[config.mk]
export PLATFORM = asap7
export DESIGN_NAME = key_load_sequencer
export DESIGN_NICKNAME = d
export VERILOG_FILES = /design/src/rtl/key_load_sequencer.sv
export SDC_FILE = /design/constraint.sdc
export NUM_CORES = 1
export LEC_CHECK = 0
export ABC_AREA = 1
export ABC_CLOCK_PERIOD_IN_PS = 1125
export BUFFER_PORTS_ARGS = -buffer_cell BUFx3_ASAP7_75t_R
export CELL_PAD_IN_SITES_DETAIL_PLACEMENT = 2
export CELL_PAD_IN_SITES_GLOBAL_PLACEMENT = 2
export CORE_UTILIZATION = 41
export CORNER = WC
export CTS_BUF_LIST = BUFx4_ASAP7_75t_R BUFx8_ASAP7_75t_R BUFx16f_ASAP7_75t_R
export CTS_CLUSTER_SIZE = 30
export DETAILED_ROUTE_END_ITERATION = 10
export GPL_TIMING_DRIVEN = 1
export PLACE_DENSITY_LB_ADDON = 0.1
export SLEW_MARGIN = 30
export SYNTH_ARGS = -nofsm -noshare
export SYNTH_HDL_FRONTEND = slang
export SYNTH_SLANG_ARGS = --single-unit
[constraint.sdc]
# times in ps, capacitances in fF
create_clock -name clk -period 1125 [get_ports clk]
set_clock_uncertainty 15 [all_clocks]
set_input_delay 56.25 -clock clk [delete_from_list [all_inputs] [get_ports clk]]
set_output_delay 56.25 -clock clk [all_outputs]
set_load 0.5 [all_outputs]
[src/rtl/key_load_sequencer.sv]
// key_load_sequencer
// Drives the key-configuration side of the key/data select interface.
// A start strobe captures NUM_KEYS packed key words. The block then raises
// key_config and issues one in_valid pulse per word, with the word held on
// key_out. The downstream slot counter steps through slots 1..NUM_KEYS on
// the rising edges of in_valid. Slot 0 stays reserved for the data path.
//
// Ports:
//   clk        system clock, rising edge
//   rst        asynchronous active-high reset
//   start      one-cycle load request, honoured only when idle
//   abort      cancel an in-progress load
//   key_in     packed keys, word k at [k*KEY_W-1:(k-1)*KEY_W]
//   key_config key configuration enable to the downstream slot counter
//   in_valid   increment strobe; consumer uses its rising edge
//   key_out    key word for the current slot
//   slot       slot the downstream counter holds after the current pulse
//   busy       load in progress (cycle after accept .. cycle after done)
//   done       one-cycle completion pulse
module key_load_sequencer #(
    parameter int KEY_W        = 32,
    parameter int NUM_KEYS     = 3,
    parameter int SETUP_CYCLES = 1,
    parameter int PULSE_CYCLES = 1,
    parameter int GAP_CYCLES   = 1
) (
    input  logic                      clk,
    input  logic                      rst,
    input  logic                      start,
    input  logic                      abort,
    input  logic [NUM_KEYS*KEY_W-1:0] key_in,
    output logic                      key_config,
    output logic                      in_valid,
    output logic [KEY_W-1:0]          key_out,
    output logic [1:0]                slot,
    output logic                      busy,
    output logic                      done
);

    localparam int MAX_SP  = (SETUP_CYCLES > PULSE_CYCLES) ? SETUP_CYCLES : PULSE_CYCLES;
    localparam int MAX_CYC = (MAX_SP > GAP_CYCLES) ? MAX_SP : GAP_CYCLES;
    // The timer counts down from CYCLES-1 to 0, so it only needs to hold MAX_CYC-1.
    localparam int TMR_W   = (MAX_CYC > 1) ? $clog2(MAX_CYC) : 1;

    localparam logic [TMR_W-1:0] SETUP_LD = TMR_W'(SETUP_CYCLES - 1);
    localparam logic [TMR_W-1:0] PULSE_LD = TMR_W'(PULSE_CYCLES - 1);
    localparam logic [TMR_W-1:0] GAP_LD   = TMR_W'(GAP_CYCLES - 1);
    localparam logic [TMR_W-1:0] TMR_ZERO = TMR_W'(0);
    localparam logic [TMR_W-1:0] TMR_ONE  = TMR_W'(1);
    localparam logic [1:0]       LAST_IDX = 2'(NUM_KEYS);

    typedef enum logic [2:0] {
        ST_IDLE  = 3'd0,
        ST_SETUP = 3'd1,
        ST_PULSE = 3'd2,
        ST_GAP   = 3'd3,
        ST_DONE  = 3'd4
    } state_t;

    state_t                    state_q, state_d;
    logic [TMR_W-1:0]          timer_q, timer_d;
    logic [1:0]                idx_q, idx_d;
    logic [NUM_KEYS*KEY_W-1:0] key_q, key_d;

    logic             key_config_q, key_config_d;
    logic             in_valid_q, in_valid_d;
    logic [KEY_W-1:0] key_out_q, key_out_d;
    logic [1:0]       slot_q, slot_d;
    logic             busy_q, busy_d;
    logic             done_q, done_d;

    // Select captured word idx (1-based). An out-of-range index returns zero.
    function automatic logic [KEY_W-1:0] key_word(input logic [NUM_KEYS*KEY_W-1:0] keys,
                                                  input logic [1:0]                idx);
        logic [KEY_W-1:0] w;
        w = {KEY_W{1'b0}};
        for (int k = 1; k <= NUM_KEYS; k++) begin
            if (idx == 2'(k)) begin
                w = keys[(k-1)*KEY_W +: KEY_W];
            end else begin
                w = w;
            end
        end
        return w;
    endfunction

    // Next-state, phase timer, word index and key capture.
    always_comb begin
        state_d = state_q;
        timer_d = timer_q;
        idx_d   = idx_q;
        key_d   = key_q;
        if (abort && (state_q != ST_IDLE)) begin
            state_d = ST_IDLE;
            timer_d = TMR_ZERO;
            idx_d   = 2'd0;
        end else begin
            case (state_q)
                ST_IDLE: begin
                    // abort in the same cycle wins over start
                    if (start && !abort) begin
                        state_d = ST_SETUP;
                        timer_d = SETUP_LD;
                        idx_d   = 2'd0;
                        key_d   = key_in;
                    end else begin
                        state_d = ST_IDLE;
                    end
                end
                ST_SETUP: begin
                    if (timer_q == TMR_ZERO) begin
                        state_d = ST_PULSE;
                        timer_d = PULSE_LD;
                        idx_d   = 2'd1;
                    end else begin
                        timer_d = timer_q - TMR_ONE;
                    end
                end
                ST_PULSE: begin
                    if (timer_q == TMR_ZERO) begin
                        state_d = ST_GAP;
                        timer_d = GAP_LD;
                    end else begin
                        timer_d = timer_q - TMR_ONE;
                    end
                end
                ST_GAP: begin
                    if (timer_q != TMR_ZERO) begin
                        timer_d = timer_q - TMR_ONE;
                    end else if (idx_q < LAST_IDX) begin
                        state_d = ST_PULSE;
                        timer_d = PULSE_LD;
                        idx_d   = idx_q + 2'd1;
                    end else begin
                        state_d = ST_DONE;
                    end
                end
                ST_DONE: begin
                    state_d = ST_IDLE;
                    idx_d   = 2'd0;
                end
                default: begin
                    state_d = ST_IDLE;
                    timer_d = TMR_ZERO;
                    idx_d   = 2'd0;
                end
            endcase
        end
    end

    // Outputs are decoded from the next state so they can be registered glitch-free.
    always_comb begin
        key_config_d = 1'b0;
        in_valid_d   = 1'b0;
        busy_d       = 1'b1;
        done_d       = 1'b0;
        slot_d       = 2'd0;
        key_out_d    = key_out_q;
        case (state_d)
            ST_IDLE: begin
                busy_d = 1'b0;
            end
            ST_SETUP: begin
                key_config_d = 1'b1;
            end
            ST_PULSE: begin
                key_config_d = 1'b1;
                in_valid_d   = 1'b1;
                slot_d       = idx_d;
                key_out_d    = key_word(key_d, idx_d);
            end
            ST_GAP: begin
                key_config_d = 1'b1;
                slot_d       = idx_d;
            end
            ST_DONE: begin
                done_d = 1'b1;
                slot_d = slot_q;
            end
            default: begin
                busy_d = 1'b0;
            end
        endcase
    end

    // State, timer, index, captured keys and registered outputs.
    always_ff @(posedge clk or posedge rst) begin
        if (rst) begin
            state_q      <= ST_IDLE;
            timer_q      <= TMR_ZERO;
            idx_q        <= 2'd0;
            key_q        <= {(NUM_KEYS*KEY_W){1'b0}};
            key_config_q <= 1'b0;
            in_valid_q   <= 1'b0;
            key_out_q    <= {KEY_W{1'b0}};
            slot_q       <= 2'd0;
            busy_q       <= 1'b0;
            done_q       <= 1'b0;
        end else begin
            state_q      <= state_d;
            timer_q      <= timer_d;
            idx_q        <= idx_d;
            key_q        <= key_d;
            key_config_q <= key_config_d;
            in_valid_q   <= in_valid_d;
            key_out_q    <= key_out_d;
            slot_q       <= slot_d;
            busy_q       <= busy_d;
            done_q       <= done_d;
        end
    end

    assign key_config = key_config_q;
    assign in_valid   = in_valid_q;
    assign key_out    = key_out_q;
    assign slot       = slot_q;
    assign busy       = busy_q;
    assign done       = done_q;

endmodule

==> flow_summary_export.csv, run 1 <==
group,metric,value,unit
cts,cts_setup_buffers,0,
cts,cts_buffer_depth,2,
floorplanning,start_util,42.02,%
yosys,avgSynthCellArea,0.1464,um^2
yosys,yosysWarningCount,1,
status,failed_stage,"5_1_grt",
cts,cts_made_buffers,17,
placed_design,io_buffers,137,
status,status,"did not finish",
placed_design,place_congestion,0.5325,
cts,post_cts_resized,0,
cts,cts-root-buf,"BUFx4",
cts,htreeDepth,4,
yosys,ys_seq_elements,138,
yosys,ys_seq_area_share,49.91,%
status,error,"[ERROR DPL-0033] detailed placement checks failed during check placement.",
yosys,synth_cell_type_count,22,
floorplanning,row_count,58,
placed_design,hpwl,1874,um
floorplanning,die_w,17.99,um
cts,cts_sinks,138,
grt,grt_max_degree,57,
yosys,netlist_instances,716,
floorplanning,die_y,17.99,um
floorplanning,num_io_pins,138,
yosys,synth_area,104.8,um^2
==> timing repair <==
item / 4_1_cts
hold buffers: 212
setup endpoints to repair: 0
endpoints found under the hold margin: 190
==> cells in the mapped netlist (all sizes together) <==
cell type	count	area share, %
AND2	2	0.17
AND3	1	0.083
AO21	64	5.3
AO32	2	0.22
AOI21	67	7.5
BUF	108	8.4
DFFASRHQN	138	50
INV	86	3.7
NAND2	40	3.6
NAND3	1	0.15
NOR2	72	6.1
NOR3	1	0.15
OAI21	130	14
OR3	3	0.25
TIEHI	1	0.042
==> cells by family after synthesis <==
group / Yosys count / synth area share, %
compound gates: 263 / 27.49
other cells: 1 / 0.04173
buf+inv: 194 / 12.13
simple gates: 120 / 10.43
flops: 138 / 49.91
==> metrics by stage <==
stage | instance area [um^2] | util [%] | cells | setup WS, ps | hold slack [ps]
3_3_place_gp | 118.3 | 47.44 | 1010 | 317.8 | 78.90
2_1_floorplan | 110.8 | - | 853 | 396.2 | 51.52
4_1_cts | 142.7 | 57.20 | 1267 | 299.9 | -81.71
3_5_place_dp | 120.5 | 48.30 | 1023 | 306.6 | 78.54
==> run 2: changes to the inputs <==
CELL_PAD_IN_SITES_DETAIL_PLACEMENT = unset   (was 2)
CELL_PAD_IN_SITES_GLOBAL_PLACEMENT = unset   (was 2)
CORE_UTILIZATION = 38   (was 41)
CTS_BUF_LIST = unset   (was BUFx4_ASAP7_75t_R BUFx8_ASAP7_75t_R BUFx16f_ASAP7_75t_R)
CTS_CLUSTER_SIZE = unset   (was 30)
PLACE_DENSITY_LB_ADDON = 0.15   (was 0.1)
==> flow_summary_export.csv, run 2 <==
group,metric,value,unit
status,status,"finished clean",
yosys,ys_seq_elements,138,
yosys,synth_top_area_share,49.91,%
timing,rsz0062_at_grt,"no",
layout,area_growth,37.95,%
timing,fin_setup_tns,0,ps
layout,antenna_cells,0,
route,ant_nets,0,
timing,timing.hold.ws,4.188,ps
min_path,hp-start,"key_in[51]",
cts,cts_sinks,138,
cts,cts_hold_buf,211,
cts,clkLatencyLatePin,123,ps
grt,grt_max_degree,103,
yosys,yosys.area.top_type,"DFFASRHQNx1",
grt,grtUsageTotal,8.372,%
cts,post_cts_resized,0,
yosys,synth_fa_ha_area_share,0,%
layout,ff_latch_area,52.31,um^2
yosys,synth_area,104.8,um^2
timing,drv_slew,0,
yosys,ys_seq_area_share,49.91,%
pwr,power_density,2775,nW/um^2
cts,path_clk_slew,24,ps
route,dr_total_vias,7730,
timing,tightest_slew,208.0,ps
floorplanning,start_util,38.39,%
yosys,ys_top_cells_by_area,"DFFASRHQNx1, OAI21x1, AOI21x1, NOR2x1, AO21x1",
yosys,netlist_instances,716,
worst_setup_path,cp_max_fo,49,
grt,grt_first_pass_wirelength,3719,um
min_path,hold_path.class,"in2reg",
placed_design,place_congestion,0.5397,
yosys,synth_compound_area_share,27.49,%
worst_setup_path,crit_type,"reg2reg",
worst_setup_path,critPathRequiredTime,1199,ps
route,wl_per_cell,1.784,um
cts,cts_made_buffers,17,
layout,mostFrequentLayoutCells,"BUFx2, BUFx3, DFFASRHQNx1, TIEHIx1, OAI21x1",
floorplanning,coreArea,273.0,um^2
worst_setup_path,r2r_start,"state_q[0]",
route,first_pass_iters,2,
cts,cts_setup_buffers,0,
layout,n_fill_cell,1485,
yosys,synth_cell_type_count,22,
grt,grt_pass1_vias,7445,
timing,final.period_utilization,64.12,%
layout,final_common_cell,"BUFx2",
worst_setup_path,critPathArrivalTime,795,ps
yosys,synth_comb_area_leader,"compound AO/OA/AOI/OAI gates",
yosys,yosysWarningCount,1,
timing,finalHoldViolCount,0,
floorplanning,die-area,346.3,um^2
cts,cts_tree,"built",
cts,cts_buffer_depth,2,
timing,layout_min_cycle_time,721.4,ps
floorplanning,die_y,18.61,um
yosys,synthSimpleGateAreaFrac,10.43,%
worst_setup_path,crit_start,"state_q[0]",
yosys,synth_async_sr_flop_share,100.0,%
timing,fmax,1.386,GHz
route,via_per_inst,5.960,
yosys,yosysMostFrequentCell,"DFFASRHQNx1",
layout,largest_reg_flops,96,
route,drt-initial-drc-count,93,
flow_run,max-cap-violations,0,
timing,max_slew_margin,35.00,%
route,drc,0,
layout,nets,1262,
yosys,synth_xor_area_share,0,%
placed_design,hpwl,1515,um
placed_design,io_buffers,137,
pwr,p_leak,1499,nW
pwr,peakVddDrop,1131,uV
floorplanning,row_count,61,
timing,finalSetupViolCount,0,
yosys,ys.flop_type,"DFFASRHQNx1",
cts,htreeDepth,4,
layout,final_layout_size_suffix_gt1_share,37.96,%
yosys,avgSynthCellArea,0.1464,um^2
layout,multi_input_area,39.75,um^2
floorplanning,die_w,18.61,um
route,wl,2314,um
floorplanning,num_io_pins,138,
worst_setup_path,start_kind,"register",
grt,grt_overflow,0,
worst_setup_path,end_kind,"register",
yosys,synth_commonest_cells,"DFFASRHQNx1, OAI21x1, INVx1, NOR2x1, AOI21x1",
layout,top_register,"key_q",
cts,cts-root-buf,"BUFx4",
run 2: cell counts after synthesis:
No cell type changed its count.
run 2: cell families (layout without fill, tap and decap cells):
logic type	count (synthesis)	after routing
other	1	138
AO/OA/AOI/OAI	263	263
AND/OR/NAND/NOR	120	120
buffers and inverters	194	516
flip-flops	138	138
run 2: through the flow:
step                      util [%]  cells  area [um^2]  setup slack (ps)  power [mW]
final                        52.96   1297        144.6             403.6      0.4013
after CTS                    51.18   1261        139.7             352.9      0.3985
after global routing         52.96   1297        144.6             379.5      0.4167
after global placement       43.39   1014        118.5             368.0      0.2734
after floorplan                  -    853        110.8             396.2      0.2617
after detailed placement     43.70   1018        119.3             356.0      0.2748
run 2: worst paths after layout:
check,to,slack [ps],cells past startpoint
min reg2reg,key_q[62],83,3
max in group asynchronous,key_q[59],915,8
max,key_out[8],404,11
min,key_q[51],4,5
max reg2reg,key_out[8],404,11
min in group asynchronous,busy,29,6
run 2: per-layer routing:
metal / track usage (%) / wire length, um
M7: 0 / 0
M6: 0 / 0
M5: 1.921 / 64
M4: 2.503 / 169
M3: 16.74 / 1130
M2: 20.00 / 950
run 2: layout make-up:
cell class                 count  share of cell area, %
clock inverter                11                 0.7361
inverter                      86                  2.783
tap                          122                  2.460
sequential                   138                  36.18
tie                          138                  4.175
multi-input combinational    383                  27.49
clock buffer                  21                  2.763
timing repair buffer         398                  23.41
run 2: critical path: stages (launching register included):
cell,delay (ps)
DFFASRHQNx1,125
NAND2x1,48
NOR2x1,32
NAND2x2,75
INVx8,37
BUFx24,56
BUFx24,54
BUFx3,88
NOR2x1,26
AO21x1,41
AOI21x1,26
OAI21x1,25
run 2: power by group:
part | internal, mW | total (mW) | switching (mW)
Combinational | 0.0649 | 0.141 | 0.0746
Clock | 0.0616 | 0.111 | 0.0492
Sequential | 0.137 | 0.150 | 0.0120
Note: power is estimated with default switching activity, not from simulation.
==> run 3: changes to the inputs <==
ABC_CLOCK_PERIOD_IN_PS = 640   (was 1125)
clock period = 640 ps   (was 1125 ps; I/O delays follow)
==> flow_summary_export.csv, run 3 (same netlist as run 2, synthesis figures left out) <==
group,metric,value,unit
timing,fmax,1.824,GHz
route,via_per_inst,5.782,
cts,htreeDepth,4,
placed_design,hpwl,1494,um
pwr,power_density,4925,nW/um^2
worst_setup_path,cp_max_fo,21,
min_path,hold_path.class,"in2reg",
floorplanning,row_count,61,
cts,post_cts_resized,0,
timing,drv_slew,0,
status,status,"finished clean",
worst_setup_path,critPathRequiredTime,711,ps
worst_setup_path,r2r_start,"state_q[1]",
cts,cts_tree,"built",
grt,grt_max_degree,83,
layout,final_common_cell,"BUFx2",
layout,largest_reg_flops,96,
min_path,hold_depth,6,
min_path,min_to,"key_q[62]",
worst_setup_path,crit_type,"reg2reg",
worst_setup_path,r2r_end,"key_out[18]",
layout,final_layout_size_suffix_gt1_share,42.10,%
cts,clkLatencyLatePin,123,ps
timing,layout_min_cycle_time,548.4,ps
pwr,p_leak,1532,nW
worst_setup_path,end_kind,"register",
timing,finalSetupViolCount,0,
layout,multi_input_area,39.75,um^2
layout,antenna_cells,0,
cts,cts_buffer_depth,2,
layout,top_register,"key_q",
cts,cts_setup_buffers,0,
grt,grtUsageTotal,8.341,%
cts,cts-root-buf,"BUFx4",
cts,cts_sinks,138,
pwr,peakVddDrop,2093,uV
worst_setup_path,start_kind,"register",
route,first_pass_iters,3,
timing,rsz0062_at_grt,"no",
pwr,total_power,0.7330,mW
placed_design,io_buffers,137,
route,wl_per_cell,1.720,um
layout,n_fill_cell,1496,
grt,grt_pass1_vias,7259,
flow_run,max-cap-violations,0,
layout,area_growth,41.99,%
floorplanning,die_y,18.61,um
floorplanning,die_w,18.61,um
route,wl,2375,um
grt,grt_overflow,0,
timing,tightest_slew,209.7,ps
timing,fin_setup_tns,0,ps
floorplanning,die-area,346.3,um^2
min_path,hp-start,"key_in[62]",
floorplanning,num_io_pins,138,
timing,final.period_utilization,85.68,%
worst_setup_path,r2r_cells,11,
layout,ff_latch_area,52.31,um^2
route,drc,0,
layout,mostFrequentLayoutCells,"BUFx2, BUFx3, DFFASRHQNx1, TIEHIx1, OAI21x1",
cts,path_clk_slew,24,ps
route,ant_nets,0,
route,dr_total_vias,7985,
layout,nets,1346,
route,drt-initial-drc-count,141,
floorplanning,coreArea,273.0,um^2
worst_setup_path,ff2ff_setup_slack,92,ps
worst_setup_path,critPathArrivalTime,620,ps
timing,finalHoldViolCount,0,
floorplanning,start_util,38.39,%
placed_design,place_congestion,0.5255,
grt,grt_first_pass_wirelength,3657,um
cts,cts_made_buffers,17,
timing,max_slew_margin,34.47,%
layout,fin_util,54.51,%
run 3: changes by cell type in the layout (fill, tap and decap cells not counted), sizes merged:
cell / change
BUF: +83
INV: +1
run 3: how the worst max path moves through the flow:
stage / from / endpoint / slack [ps] / depth (start not counted)
finish: state_q[1] / key_out[18] / 92 / 11
global route: state_q[1] / key_out[18] / 71 / 11
CTS: state_q[0] / key_out[31] / 90 / 8
detailed placement: state_q[0] / key_out[31] / 97 / 8
global placement: state_q[0] / key_out[31] / 93 / 8
floorplan: state_q[0] / key_out[19] / 147 / 9
run 3: repair_timing:
action / in CTS / in global routing
hold buffers: 212 / 113
hold endpoints to repair: 217 / 118
setup endpoints to repair: 0 / 0
run 3: critical path: stages, from the launching register on:
cell         delay, ps
DFFASRHQNx1        122
INVx1               41
NAND2x1             38
INVx1               26
OAI21x1             16
AOI21x1             32
INVx2               22
NOR2x1              27
INVx2               18
BUFx3               82
OAI21x1             35
OAI21x1             26
run 3: final cells by class:
| class | instances | share of cell area, % |
|---|---|---|
| tie cells | 138 | 4.056 |
| clock buffers | 20 | 2.567 |
| well taps | 122 | 2.390 |
| flip-flops and latches | 138 | 35.15 |
| inverters | 86 | 2.704 |
| multi-input cells | 383 | 26.70 |
| repair buffers | 482 | 25.69 |
| clock inverters | 12 | 0.7445 |
run 3: power by group:
group	switching, mW	internal [mW]
logic	0.141	0.138
clock network	0.0852	0.104
registers	0.0213	0.242
run 3: layer usage:
metal  routed length (um)  vias to the layer above  part of all wire (%)  global-route usage (%)
M4                    175                       86                   7.4                   2.367
M2                    964                     4380                    41                   19.42
M1                      -                     3159                     -                       -
M3                   1157                      360                    49                   16.77
M7                      0                        -                     0                       0
M6                      0                        0                     0                       0
M5                     78                        0                   3.3                   2.475
run 3: through the flow:
step	worst slack, ps	std cells	cell area (um^2)	hold slack [ps]
2_1_floorplan	146.5	853	110.8	27.27
4_1_cts	90.10	1264	139.7	-73.06
3_3_place_gp	92.79	1020	119.3	54.74
5_1_grt	70.61	1381	148.8	0.5248
3_5_place_dp	97.02	1020	119.3	53.69
6_report	91.62	1381	148.8	3.116
